This design was run with a modified .lib file in place of the original IHP SG13G2 PDK's. Gate delays, capacitances and power were changed (see the excerpt below), so these are not the results of the original IHP SG13G2. The PDK's .lef, .gds and wire RC files are unchanged.

**config.mk**
```make
export PLATFORM = ihp-sg13g2
export DESIGN_NAME = regn_pipe
export DESIGN_NICKNAME = d
export VERILOG_FILES = /design/src/rtl/regn_pipe.sv
export SDC_FILE = /design/constraint.sdc
export NUM_CORES = 1
export LEC_CHECK = 0
export BUFFER_PORTS_ARGS = -buffer_cell sg13g2_buf_4
export CAP_MARGIN = 25
export CELL_PAD_IN_SITES_DETAIL_PLACEMENT = 1
export CELL_PAD_IN_SITES_GLOBAL_PLACEMENT = 1
export CORE_MARGIN = 20
export CORE_UTILIZATION = 26
export DETAILED_ROUTE_END_ITERATION = 8
export GPL_ROUTABILITY_DRIVEN = 0
export LIB_FILES = /design/modified/sg13g2_stdcell_typ_1p20V_25C.lib
export PLACE_DENSITY_LB_ADDON = 0.1
export SETUP_SLACK_MARGIN = 0.1
export SKIP_LAST_GASP = 1
export SYNTH_ARGS = -nofsm -noshare
export SYNTH_HDL_FRONTEND = slang
export SYNTH_SLANG_ARGS = --single-unit
```
**constraint.sdc**
```tcl
create_clock -name clk -period 2.2 [get_ports clk]
set_input_delay 0.44 -clock clk [delete_from_list [all_inputs] [get_ports clk]]
set_output_delay 0.44 -clock clk [all_outputs]
set_load 0.01 [all_outputs]
```
**src/rtl/regn_pipe.sv**
```systemverilog
// Elastic valid/ready pipeline register: DEPTH stages of WIDTH bits with bubble
// collapsing, synchronous flush and a registered occupancy count.
module regn_pipe #(
    parameter int unsigned       WIDTH = 32,
    parameter int unsigned       DEPTH = 2,
    parameter logic [WIDTH-1:0]  INIT  = '0
) (
    input  logic                         clk,
    input  logic                         rst,
    input  logic                         flush,
    input  logic                         in_valid,
    output logic                         in_ready,
    input  logic [WIDTH-1:0]             in_data,
    output logic                         out_valid,
    input  logic                         out_ready,
    output logic [WIDTH-1:0]             out_data,
    output logic [$clog2(DEPTH+1)-1:0]   count
);

    localparam int CW = $clog2(DEPTH + 1);

    logic [DEPTH-1:0] v_q, v_d;
    logic [WIDTH-1:0] d_q [DEPTH];
    logic [WIDTH-1:0] d_d [DEPTH];
    logic [CW-1:0]    count_q, count_d;

    logic [DEPTH-1:0] rdy;
    logic [DEPTH-1:0] src_v;
    logic [WIDTH-1:0] src_d [DEPTH];
    logic             in_fire;

    // A stage is ready if it or any stage downstream of it is empty, or the sink accepts.
    always_comb begin
        logic acc;
        // NOTE: blocking '=' in combinational logic; the scalar accumulator must see its own update.
        acc = out_ready;
        for (int i = DEPTH - 1; i >= 0; i--) begin
            acc    = acc | ~v_q[i];
            rdy[i] = acc;
        end
    end

    assign in_ready = rdy[0] & ~flush;
    assign in_fire  = in_valid & in_ready;

    always_comb begin
        src_v[0] = in_fire;
        src_d[0] = in_data;
        for (int i = 1; i < DEPTH; i++) begin
            src_v[i] = v_q[i-1];
            src_d[i] = d_q[i-1];
        end
    end

    always_comb begin
        // NOTE: every output gets a hold default first so no path leaves it unassigned (no latch).
        v_d = v_q;
        for (int i = 0; i < DEPTH; i++) begin
            d_d[i] = d_q[i];
            if (rdy[i]) begin
                v_d[i] = src_v[i];
                if (src_v[i]) begin
                    d_d[i] = src_d[i];
                end
            end
        end

        // Flush empties the pipe but leaves the data registers untouched.
        if (flush) begin
            v_d = '0;
            for (int i = 0; i < DEPTH; i++) begin
                d_d[i] = d_q[i];
            end
        end

        count_d = '0;
        for (int i = 0; i < DEPTH; i++) begin
            count_d = count_d + CW'(v_d[i]);
        end
    end

    always_ff @(posedge clk or posedge rst) begin
        if (rst) begin
            v_q     <= '0;
            count_q <= '0;
            // NOTE: the data array is reset too, because out_data must read INIT straight after reset.
            for (int i = 0; i < DEPTH; i++) begin
                d_q[i] <= INIT;
            end
        end else begin
            v_q     <= v_d;
            count_q <= count_d;
            for (int i = 0; i < DEPTH; i++) begin
                d_q[i] <= d_d[i];
            end
        end
    end

    assign out_valid = v_q[DEPTH-1];
    assign out_data  = d_q[DEPTH-1];
    assign count     = count_q;

endmodule
```
**ihp-sg13g2_excerpts/config.mk**
```make
# From ihp-sg13g2/config.mk (excerpt)
# A value set with ?= is a default, which the design's own settings replace.
export DONT_USE_CELLS += \
sg13g2_lgcp_1 \
sg13g2_sighold \
sg13g2_slgcp_1 \
sg13g2_dfrbp_2
export IO_PLACER_V ?= Metal2
export IO_PLACER_H ?= Metal3
export CORE_MARGIN ?= 17.5
export PLACE_DENSITY ?= 0.65
export MIN_ROUTING_LAYER    ?= Metal2
export MAX_ROUTING_LAYER    ?= Metal5
```
**ihp-sg13g2_excerpts/tech.lef**
```lef
# From ihp-sg13g2/lef/sg13g2_tech.lef (excerpt)
LAYER Metal2
  TYPE ROUTING ;
  DIRECTION VERTICAL ;
  PITCH 0.48 ;
  WIDTH 0.20 ;
END Metal2
LAYER Metal3
  TYPE ROUTING ;
  DIRECTION HORIZONTAL ;
  PITCH 0.42 ;
  WIDTH 0.20 ;
END Metal3
LAYER Metal4
  TYPE ROUTING ;
  DIRECTION VERTICAL ;
  PITCH 0.48 ;
  WIDTH 0.20 ;
END Metal4
LAYER Metal5
  TYPE ROUTING ;
  DIRECTION HORIZONTAL ;
  PITCH 0.42 ;
  WIDTH 0.20 ;
END Metal5
# From ihp-sg13g2/lef/sg13g2_stdcell.lef (excerpt)
SITE CoreSite
  CLASS CORE ;
  SIZE 0.48 BY 3.78 ;
END CoreSite
```
**ihp-sg13g2_excerpts/setRC.tcl**
```tcl
# From ihp-sg13g2/setRC.tcl (excerpt)
# kohm/um and pF/um, for estimates until the routed wires are extracted.
set_layer_rc -layer Metal2 -resistance 2.53519E-03 -capacitance 1.69121E-04
set_layer_rc -layer Metal3 -resistance 1.54329E-03 -capacitance 1.82832E-04
set_layer_rc -layer Metal4 -resistance 6.31424E-04 -capacitance 1.66454E-04
set_layer_rc -layer Metal5 -resistance 6.84051E-04 -capacitance 8.57431E-05
set_wire_rc -signal -resistance 2.07259E-03 -capacitance 1.73072E-04
set_wire_rc -clock -resistance 2.48603E-03 -capacitance 1.44812E-04
```
**ihp-sg13g2_excerpts/modified/cells.lib**
```liberty
/* Modified .lib (not the original IHP SG13G2 values) */
/* Excerpt of the modified library that the flow read. It holds, for a selection of cell families,
   the type with the most instances after synthesis. It also covers part of the worst setup path
   after synthesis. Some of that path's arcs have their delay table, with only the index points near
   the path's slews and loads. Where several tables fit an arc's edges, the slowest sets its delay;
   tables that set no delay on this path are left out. The other tables are samples, cut to their
   first index points. Everything else is left out. */
/* /design/modified/sg13g2_stdcell_typ_1p20V_25C.lib (modified) */
library (sg13g2_stdcell_typ_1p20V_25C) {
  delay_model : table_lookup;
  capacitive_load_unit (1,pf);
  leakage_power_unit : "1pW";
  time_unit : "1ns";
  voltage_unit : "1V";
  nom_voltage : 1.2;
  power_lut_template (POWER_7x7ds1) {
    variable_1 : input_transition_time;
    variable_2 : total_output_net_capacitance;
  }
  lu_table_template (TIMING_DELAY_7x7ds1) {
    variable_1 : input_net_transition;
    variable_2 : total_output_net_capacitance;
  }
  power_lut_template (passive_POWER_7x1ds1) {
    variable_1 : input_transition_time;
  }
  cell (sg13g2_a21oi_1) {
    area : 9.072;
    cell_leakage_power : 146.531;
    pin (Y) {
      direction : "output";
      function : "!((A1*A2)+B1)";
      max_capacitance : 0.3;
      timing () {
        related_pin : "A1";
        timing_sense : negative_unate;
        timing_type : combinational;
        cell_rise (TIMING_DELAY_7x7ds1) {
          index_1 ("0.0186, 0.0966, 0.174");
          index_2 ("0.001, 0.0234");
          values ( \
            "0.0469102, 0.178703", \
            "0.0726478, 0.211162", \
            "0.0867366, 0.238452" \
          );
        }
      }
    }
    pin (A1) {
      direction : "input";
      capacitance : 0.00313448;
    }
    pin (A2) {
      direction : "input";
      capacitance : 0.00317147;
    }
    pin (B1) {
      direction : "input";
      capacitance : 0.00299342;
    }
  }
  cell (sg13g2_buf_1) {
    area : 7.2576;
    cell_leakage_power : 215.118;
    pin (X) {
      direction : "output";
      function : "A";
      max_capacitance : 0.3;
      internal_power () {
        related_pin : "A";
        rise_power (POWER_7x7ds1) {
          index_1 ("0.0186, 0.0966");
          index_2 ("0.001, 0.0234, 0.039");
          values ( \
            "0.00611443, 0.00655313, 0.00654186", \
            "0.00582406, 0.00618365, 0.00626582" \
          );
        }
      }
    }
    pin (A) {
      direction : "input";
      capacitance : 0.00219549;
    }
  }
  cell (sg13g2_buf_8) {
    area : 23.5872;
    pin (X) {
      direction : "output";
      function : "A";
      max_capacitance : 2.4;
      timing () {
        related_pin : "A";
        timing_sense : positive_unate;
        timing_type : combinational;
        cell_rise (TIMING_DELAY_7x7ds1) {
          index_1 ("0.174, 0.3294");
          index_2 ("0.001, 0.1872");
          values ( \
            "0.0898898, 0.147635", \
            "0.116921, 0.178058" \
          );
        }
      }
    }
    pin (A) {
      direction : "input";
      capacitance : 0.00830881;
    }
  }
  cell (sg13g2_dfrbpq_1) {
    area : 48.9888;
    cell_leakage_power : 755.564;
    pin (Q) {
      direction : "output";
      function : "IQ";
      max_capacitance : 0.3;
      timing () {
        related_pin : "CLK";
        timing_sense : non_unate;
        timing_type : rising_edge;
        cell_rise (TIMING_DELAY_7x7ds1) {
          index_1 ("0.0186, 0.0966, 0.174");
          index_2 ("0.001, 0.0234, 0.039");
          values ( \
            "0.135991, 0.192754, 0.230439", \
            "0.168678, 0.225941, 0.263727", \
            "0.19101, 0.248168, 0.285944" \
          );
        }
      }
    }
    pin (CLK) {
      direction : "input";
      capacitance : 0.00243732;
      internal_power () {
        rise_power (passive_POWER_7x1ds1) {
          index_1 ("0.0186, 0.0966, 0.174");
          values ( \
            "0.0131457, 0.012686, 0.0127174" \
          );
        }
      }
    }
    pin (D) {
      direction : "input";
      capacitance : 0.00124927;
    }
    pin (RESET_B) {
      direction : "input";
      capacitance : 0.00447626;
    }
    ff (IQ,IQN) {
      clear : "RESET_B'";
      clocked_on : "CLK";
      next_state : "D";
    }
  }
  cell (sg13g2_inv_1) {
    area : 5.4432;
    cell_leakage_power : 95.7649;
    pin (Y) {
      direction : "output";
      function : "!(A)";
      max_capacitance : 0.3;
      timing () {
        related_pin : "A";
        timing_sense : negative_unate;
        timing_type : combinational;
        cell_rise (TIMING_DELAY_7x7ds1) {
          index_1 ("0.0186, 0.0966, 0.174");
          index_2 ("0.001, 0.0234, 0.039");
          values ( \
            "0.0176856, 0.0730113, 0.110198", \
            "0.0342567, 0.109546, 0.148214", \
            "0.042535, 0.138486, 0.181664" \
          );
        }
      }
    }
    pin (A) {
      direction : "input";
      capacitance : 0.00283878;
    }
  }
  cell (sg13g2_mux2_1) {
    area : 18.144;
    cell_leakage_power : 268.51;
    pin (X) {
      direction : "output";
      function : "(!S*A0)+(S*A1)";
      max_capacitance : 0.3;
      timing () {
        related_pin : "S";
        timing_sense : negative_unate;
        timing_type : combinational;
        when : "(A0 * !A1)";
        cell_fall (TIMING_DELAY_7x7ds1) {
          index_1 ("0.0186, 0.0966");
          index_2 ("0.001, 0.0234");
          values ( \
            "0.119202, 0.176028", \
            "0.147913, 0.204677" \
          );
        }
      }
      internal_power () {
        related_pin : "S";
        rise_power (POWER_7x7ds1) {
          index_1 ("0.0186, 0.0966, 0.174");
          index_2 ("0.001, 0.0234, 0.039");
          values ( \
            "0.00980291, 0.010214, 0.0102437", \
            "0.00970426, 0.0100945, 0.0101575", \
            "0.00967057, 0.00998431, 0.0100508" \
          );
        }
      }
    }
    pin (A0) {
      direction : "input";
      capacitance : 0.00266933;
    }
    pin (A1) {
      direction : "input";
      capacitance : 0.00276923;
    }
    pin (S) {
      direction : "input";
      capacitance : 0.0048483;
    }
  }
  cell (sg13g2_nand3b_1) {
    area : 12.7008;
    cell_leakage_power : 247.524;
    pin (Y) {
      direction : "output";
      function : "!(!A_N*B*C)";
      max_capacitance : 0.3;
      timing () {
        related_pin : "A_N";
        timing_sense : positive_unate;
        timing_type : combinational;
        cell_rise (TIMING_DELAY_7x7ds1) {
          index_1 ("0.0186, 0.0966");
          index_2 ("0.001, 0.0234");
          values ( \
            "0.034592, 0.075285", \
            "0.0556586, 0.0967504" \
          );
        }
      }
    }
    pin (A_N) {
      direction : "input";
      capacitance : 0.00235591;
    }
    pin (B) {
      direction : "input";
      capacitance : 0.00315148;
    }
    pin (C) {
      direction : "input";
      capacitance : 0.00316923;
    }
  }
  cell (sg13g2_nor2_1) {
    area : 7.2576;
    cell_leakage_power : 184.919;
    pin (Y) {
      direction : "output";
      function : "!(A+B)";
      max_capacitance : 0.3;
    }
    pin (A) {
      direction : "input";
      capacitance : 0.00304068;
    }
    pin (B) {
      direction : "input";
      capacitance : 0.00291906;
    }
  }
  cell (sg13g2_nor2b_2) {
    area : 12.7008;
    pin (Y) {
      direction : "output";
      function : "!(A+!B_N)";
      max_capacitance : 0.6;
      timing () {
        related_pin : "A";
        timing_sense : negative_unate;
        timing_type : combinational;
        cell_fall (TIMING_DELAY_7x7ds1) {
          index_1 ("0.0186, 0.0966");
          index_2 ("0.001, 0.0468");
          values ( \
            "0.0242632, 0.0922164", \
            "0.0475476, 0.148119" \
          );
        }
      }
    }
    pin (A) {
      direction : "input";
      capacitance : 0.00567165;
    }
    pin (B_N) {
      direction : "input";
      capacitance : 0.00268047;
    }
  }
  cell (sg13g2_nor3_2) {
    area : 16.3296;
    pin (Y) {
      direction : "output";
      function : "!(A+B+C)";
      max_capacitance : 0.6;
      timing () {
        related_pin : "C";
        timing_sense : negative_unate;
        timing_type : combinational;
        cell_rise (TIMING_DELAY_7x7ds1) {
          index_1 ("0.0186, 0.0966");
          index_2 ("0.001, 0.0468");
          values ( \
            "0.0560205, 0.306766", \
            "0.0841282, 0.342235" \
          );
        }
      }
    }
    pin (A) {
      direction : "input";
      capacitance : 0.00575969;
    }
    pin (B) {
      direction : "input";
      capacitance : 0.0057518;
    }
    pin (C) {
      direction : "input";
      capacitance : 0.00557185;
    }
  }
  cell (sg13g2_o21ai_1) {
    area : 9.072;
    cell_leakage_power : 214.022;
    pin (Y) {
      direction : "output";
      function : "!((A1+A2)*B1)";
      max_capacitance : 0.3;
      timing () {
        related_pin : "A1";
        timing_sense : negative_unate;
        timing_type : combinational;
        cell_rise (TIMING_DELAY_7x7ds1) {
          index_1 ("0.0186, 0.0966, 0.174");
          index_2 ("0.001, 0.0234");
          values ( \
            "0.0614942, 0.205737", \
            "0.0877204, 0.235549", \
            "0.104773, 0.261064" \
          );
        }
      }
    }
    pin (A1) {
      direction : "input";
      capacitance : 0.00401214;
    }
    pin (A2) {
      direction : "input";
      capacitance : 0.00397531;
    }
    pin (B1) {
      direction : "input";
      capacitance : 0.00381946;
    }
  }
  cell (sg13g2_xor2_1) {
    area : 14.5152;
    cell_leakage_power : 382.571;
    pin (X) {
      direction : "output";
      function : "(A^B)";
      max_capacitance : 0.3;
      timing () {
        related_pin : "A";
        timing_sense : non_unate;
        timing_type : combinational;
        cell_rise (TIMING_DELAY_7x7ds1) {
          index_1 ("0.0186, 0.0966, 0.174");
          index_2 ("0.001, 0.0234, 0.039");
          values ( \
            "0.0687097, 0.22308, 0.328809", \
            "0.102187, 0.261807, 0.36788", \
            "0.122674, 0.294407, 0.401367" \
          );
        }
      }
    }
    pin (A) {
      direction : "input";
      capacitance : 0.00608999;
    }
    pin (B) {
      direction : "input";
      capacitance : 0.00544375;
    }
  }
}
```
The following results are with the modified .lib, not the original.
======== Use of the excerpt's cells after synthesis ========
cells by type
  cell                          count  area of all instances (µm²)
  dfrbpq_1                      68     3331.2
  mux2_1                        62     1124.9
  buf_1                         36     261.3
  nor2_1                        4      29.0
  buf_8                         3      70.8
  inv_1                         3      16.3
  nand3b_1                      2      25.4
  a21oi_1                       2      18.1
  nor3_2                        1      16.3
  xor2_1                        1      14.5
  nor2b_2                       1      12.7
  o21ai_1                       1      9.1
  types not in the excerpt (3)  5      67.1
  all cells                     189    4996.9

======== Worst setup path after synthesis, arc by arc ========
OpenSTA, ideal clock, no wires.
launch
  path type ............................... input -> register
  input arrival ........................... 0.4400 ns
arcs
  cell     arc   edges       input slew (ns)  fanout  load capacitance (pF)  arc delay (ns)  arrival at the output (ns)
  nor2b_2  A->Y  rise->fall  0.0000           5       0.0173                 0.0401          0.4801
  nor3_2   C->Y  fall->rise  0.0542           5       0.0351                 0.2581          0.7383
  buf_8    A->X  rise->rise  0.3052           10      0.0489                 0.1283          0.8666
  mux2_1   S->X  rise->fall  0.0375           1       0.0013                 0.1268          0.9934
at the end point
  arrival time ............................ 0.9934 ns
  data required time ...................... 2.0956 ns
  path slack .............................. 1.1023 ns

The following results are with the modified .lib, not the original.
==> flow_summary.yaml <==
run_status:
  outcome: "finished with violations"
  violations: "max-fanout violations"
timing:
  finalMaxSlewViolations: 0
  finalHoldViolCount: 0
  drv_fanout: 1
  setup_tns_ns: 0
  worstMarginPinSlew_ns: 0.267
  rsz0062_at_grt: "false"
  setup_viol: 0
  period_needed_ns: 1.21
  maxSlewHeadroom_pct: 89.3
  finalCritPeriodShare_pct: 54.8
  clock_skew_ns: 0.00222
  max_freq_mhz: 829
routing:
  ant_nets: 0
  vias_per_cell: 5.68
  wire_per_inst_um: 32.2
  vias: 1534
  wl_um: 8690
  firstDrtPassIters: 5
  drc: 0
  dr.first_iter.drc_count: 26
clock_tree:
  htree_levels: 4
  cts_setup_buffers: 0
  clk_pin_slew_worst_paths_ns: 0.02
  clock_tree.root_cell: "buf_4"
  cts_buffers: 17
  cts_resized: 0
  clk_latency_ns: 0.24
  ctsLongestPathBuffers: 2
  clock_sinks: 68
  cts_hold_buf: 0
  cts_tree: "done"
floorplan:
  core_sq_um: 18300
  start_util_pct: 27.3
  die_w_um: 179
  ios: 73
  nWellTaps: 0
  dieHeight_um: 179
  row_count: 35
  die_area_sq_um: 31900
final_layout:
  utilization_pct: 34.7
  drive_gt1_share_pct: 39.3
  nNetsFinal: 297
  n_antenna_cell: 0
  syn2layout_area_growth_pct: 27.1
synth:
  ys_warn_count: 1
  syn_nets: 226
  yosysSeqAreaShare_pct: 66.7
  yosys_register_bits: 68
  postSynthAreaPerCell_sq_um: 26.4
  synthCells: 189
  syn-cell-area_sq_um: 5000
  synth_cell_type_count: 15
global_routing:
  antenna_found_initial: 0
  grt_pass1_vias: 1898
  grt_remaining_overflow: 0
  grt_max_degree: 17
  grt_pass1_wl_um: 13500
  grt_usage_pct: 4.05
power_and_ir_drop:
  p_per_area_nw_per_um2: 630
  ir_drop_v: 0.00210
  p_leak_nw: 1380
min_path:
  min_from: "d_q[35]"
  hold_path.class: "reg -> reg"
worst_setup_path:
  crit_path_start: "out_ready"
  worstPathRequired_ns: 1.76
  cp_data_arrival_time_ns: 0.77
  cp-end-kind: "output pin"
  cp_max_fo: 4
  rrSetupSlack_ns: 1.06
  r2r_start: "v_q[1]"
  start_kind: "input port"
  critical_path_class: "in -> out"
place:
  io_buffer_count: 72
  place_hpwl_um: 6790
flow_run:
  drv_cap: 0
-- metal layers --
layer | routed length (um) | GRT usage (%) | vias up
Metal1 | - | - | 831
Metal2 | 4330 | 9.08 | 703
Metal4 | 0 | 0 | 0
Metal5 | 0 | 0 | -
Metal3 | 4360 | 7.29 | 0
-- metrics by stage --
stage	worst slack [ns]	total power [mW]	hold slack (ns)	instances	instance area, sq um
detailed placement	0.745	3.02	0.261	241	5850
global route	0.908	4.16	0.274	270	6350
finish	0.994	4.00	0.265	270	6350
CTS	0.992	4.05	0.265	270	6350
floorplan	0.702	2.75	0.254	189	5000
global placement	0.787	3.02	0.258	241	5850
-- worst paths after layout --
path / to / cells past startpoint
max: in_ready / 4
min: out_data[3] / 1
max reg2reg: out_data[31] / 5
min reg2reg: out_data[3] / 1
max in group asynchronous: out_data[23] / 5
min in group asynchronous: d_q[63] / 2
-- sequential cells by signal, indices dropped and copies added, names as in the netlist --
name / count
count: 2
d_q: 32
v_q: 2
out_data: 32
-- critical path: stages --
cell	delay, ns
buf_4	0.05
nand3b_1	0.10
nor2b_1	0.12
buf_4	0.06
-- cells in the mapped netlist (all sizes together) --
cell / count / area, sq um
inv: 3 / 16.3
nor2b: 3 / 30.8
nor2: 4 / 29.0
dfrbpq: 68 / 3330
xor2: 1 / 14.5
o21ai: 1 / 9.07
mux2: 64 / 1160
buf: 39 / 332
nor3: 2 / 25.4
nand3b: 2 / 25.4
a21oi: 2 / 18.1
-- kinds of logic (layout without fill, tap and decap cells) --
group	after synthesis	count (layout)	synth area share, %
flip-flops	68	68	66.7
multiplexers	64	64	23.3
buffers and inverters	42	123	6.97
AND/OR/NAND/NOR	11	11	2.21
AO/OA/AOI/OAI	3	3	0.545
XOR/XNOR	1	1	0.290
-- area by class of cell --
class,instances,area (sq um)
fillers,1203,11900
multi-input cells,79,1320
inverters,3,16.3
clock buffers,29,501
flip-flops and latches,68,3330
repair buffers,91,1180
-- power breakdown --
group          internal, mW  total [mW]  switching (mW)
registers              2.38        2.47          0.0925
logic                 0.358       0.509           0.151
clock network         0.692        1.02           0.327
total                  3.43        4.00           0.570
-- layout by cell type (no fill, tap or decap) --
cell,count
buf_4,73
dfrbpq_1,68
mux2_1,62
buf_1,18
buf_8,16
buf_2,13
nor2_1,4
inv_1,3
nand3b_1,2
a21oi_1,2
nor2b_1,2
mux2_2,2
nor2b_2,1
nor3_2,1
o21ai_1,1
xor2_1,1
nor3_1,1
(Power assumes the default switching activity.)
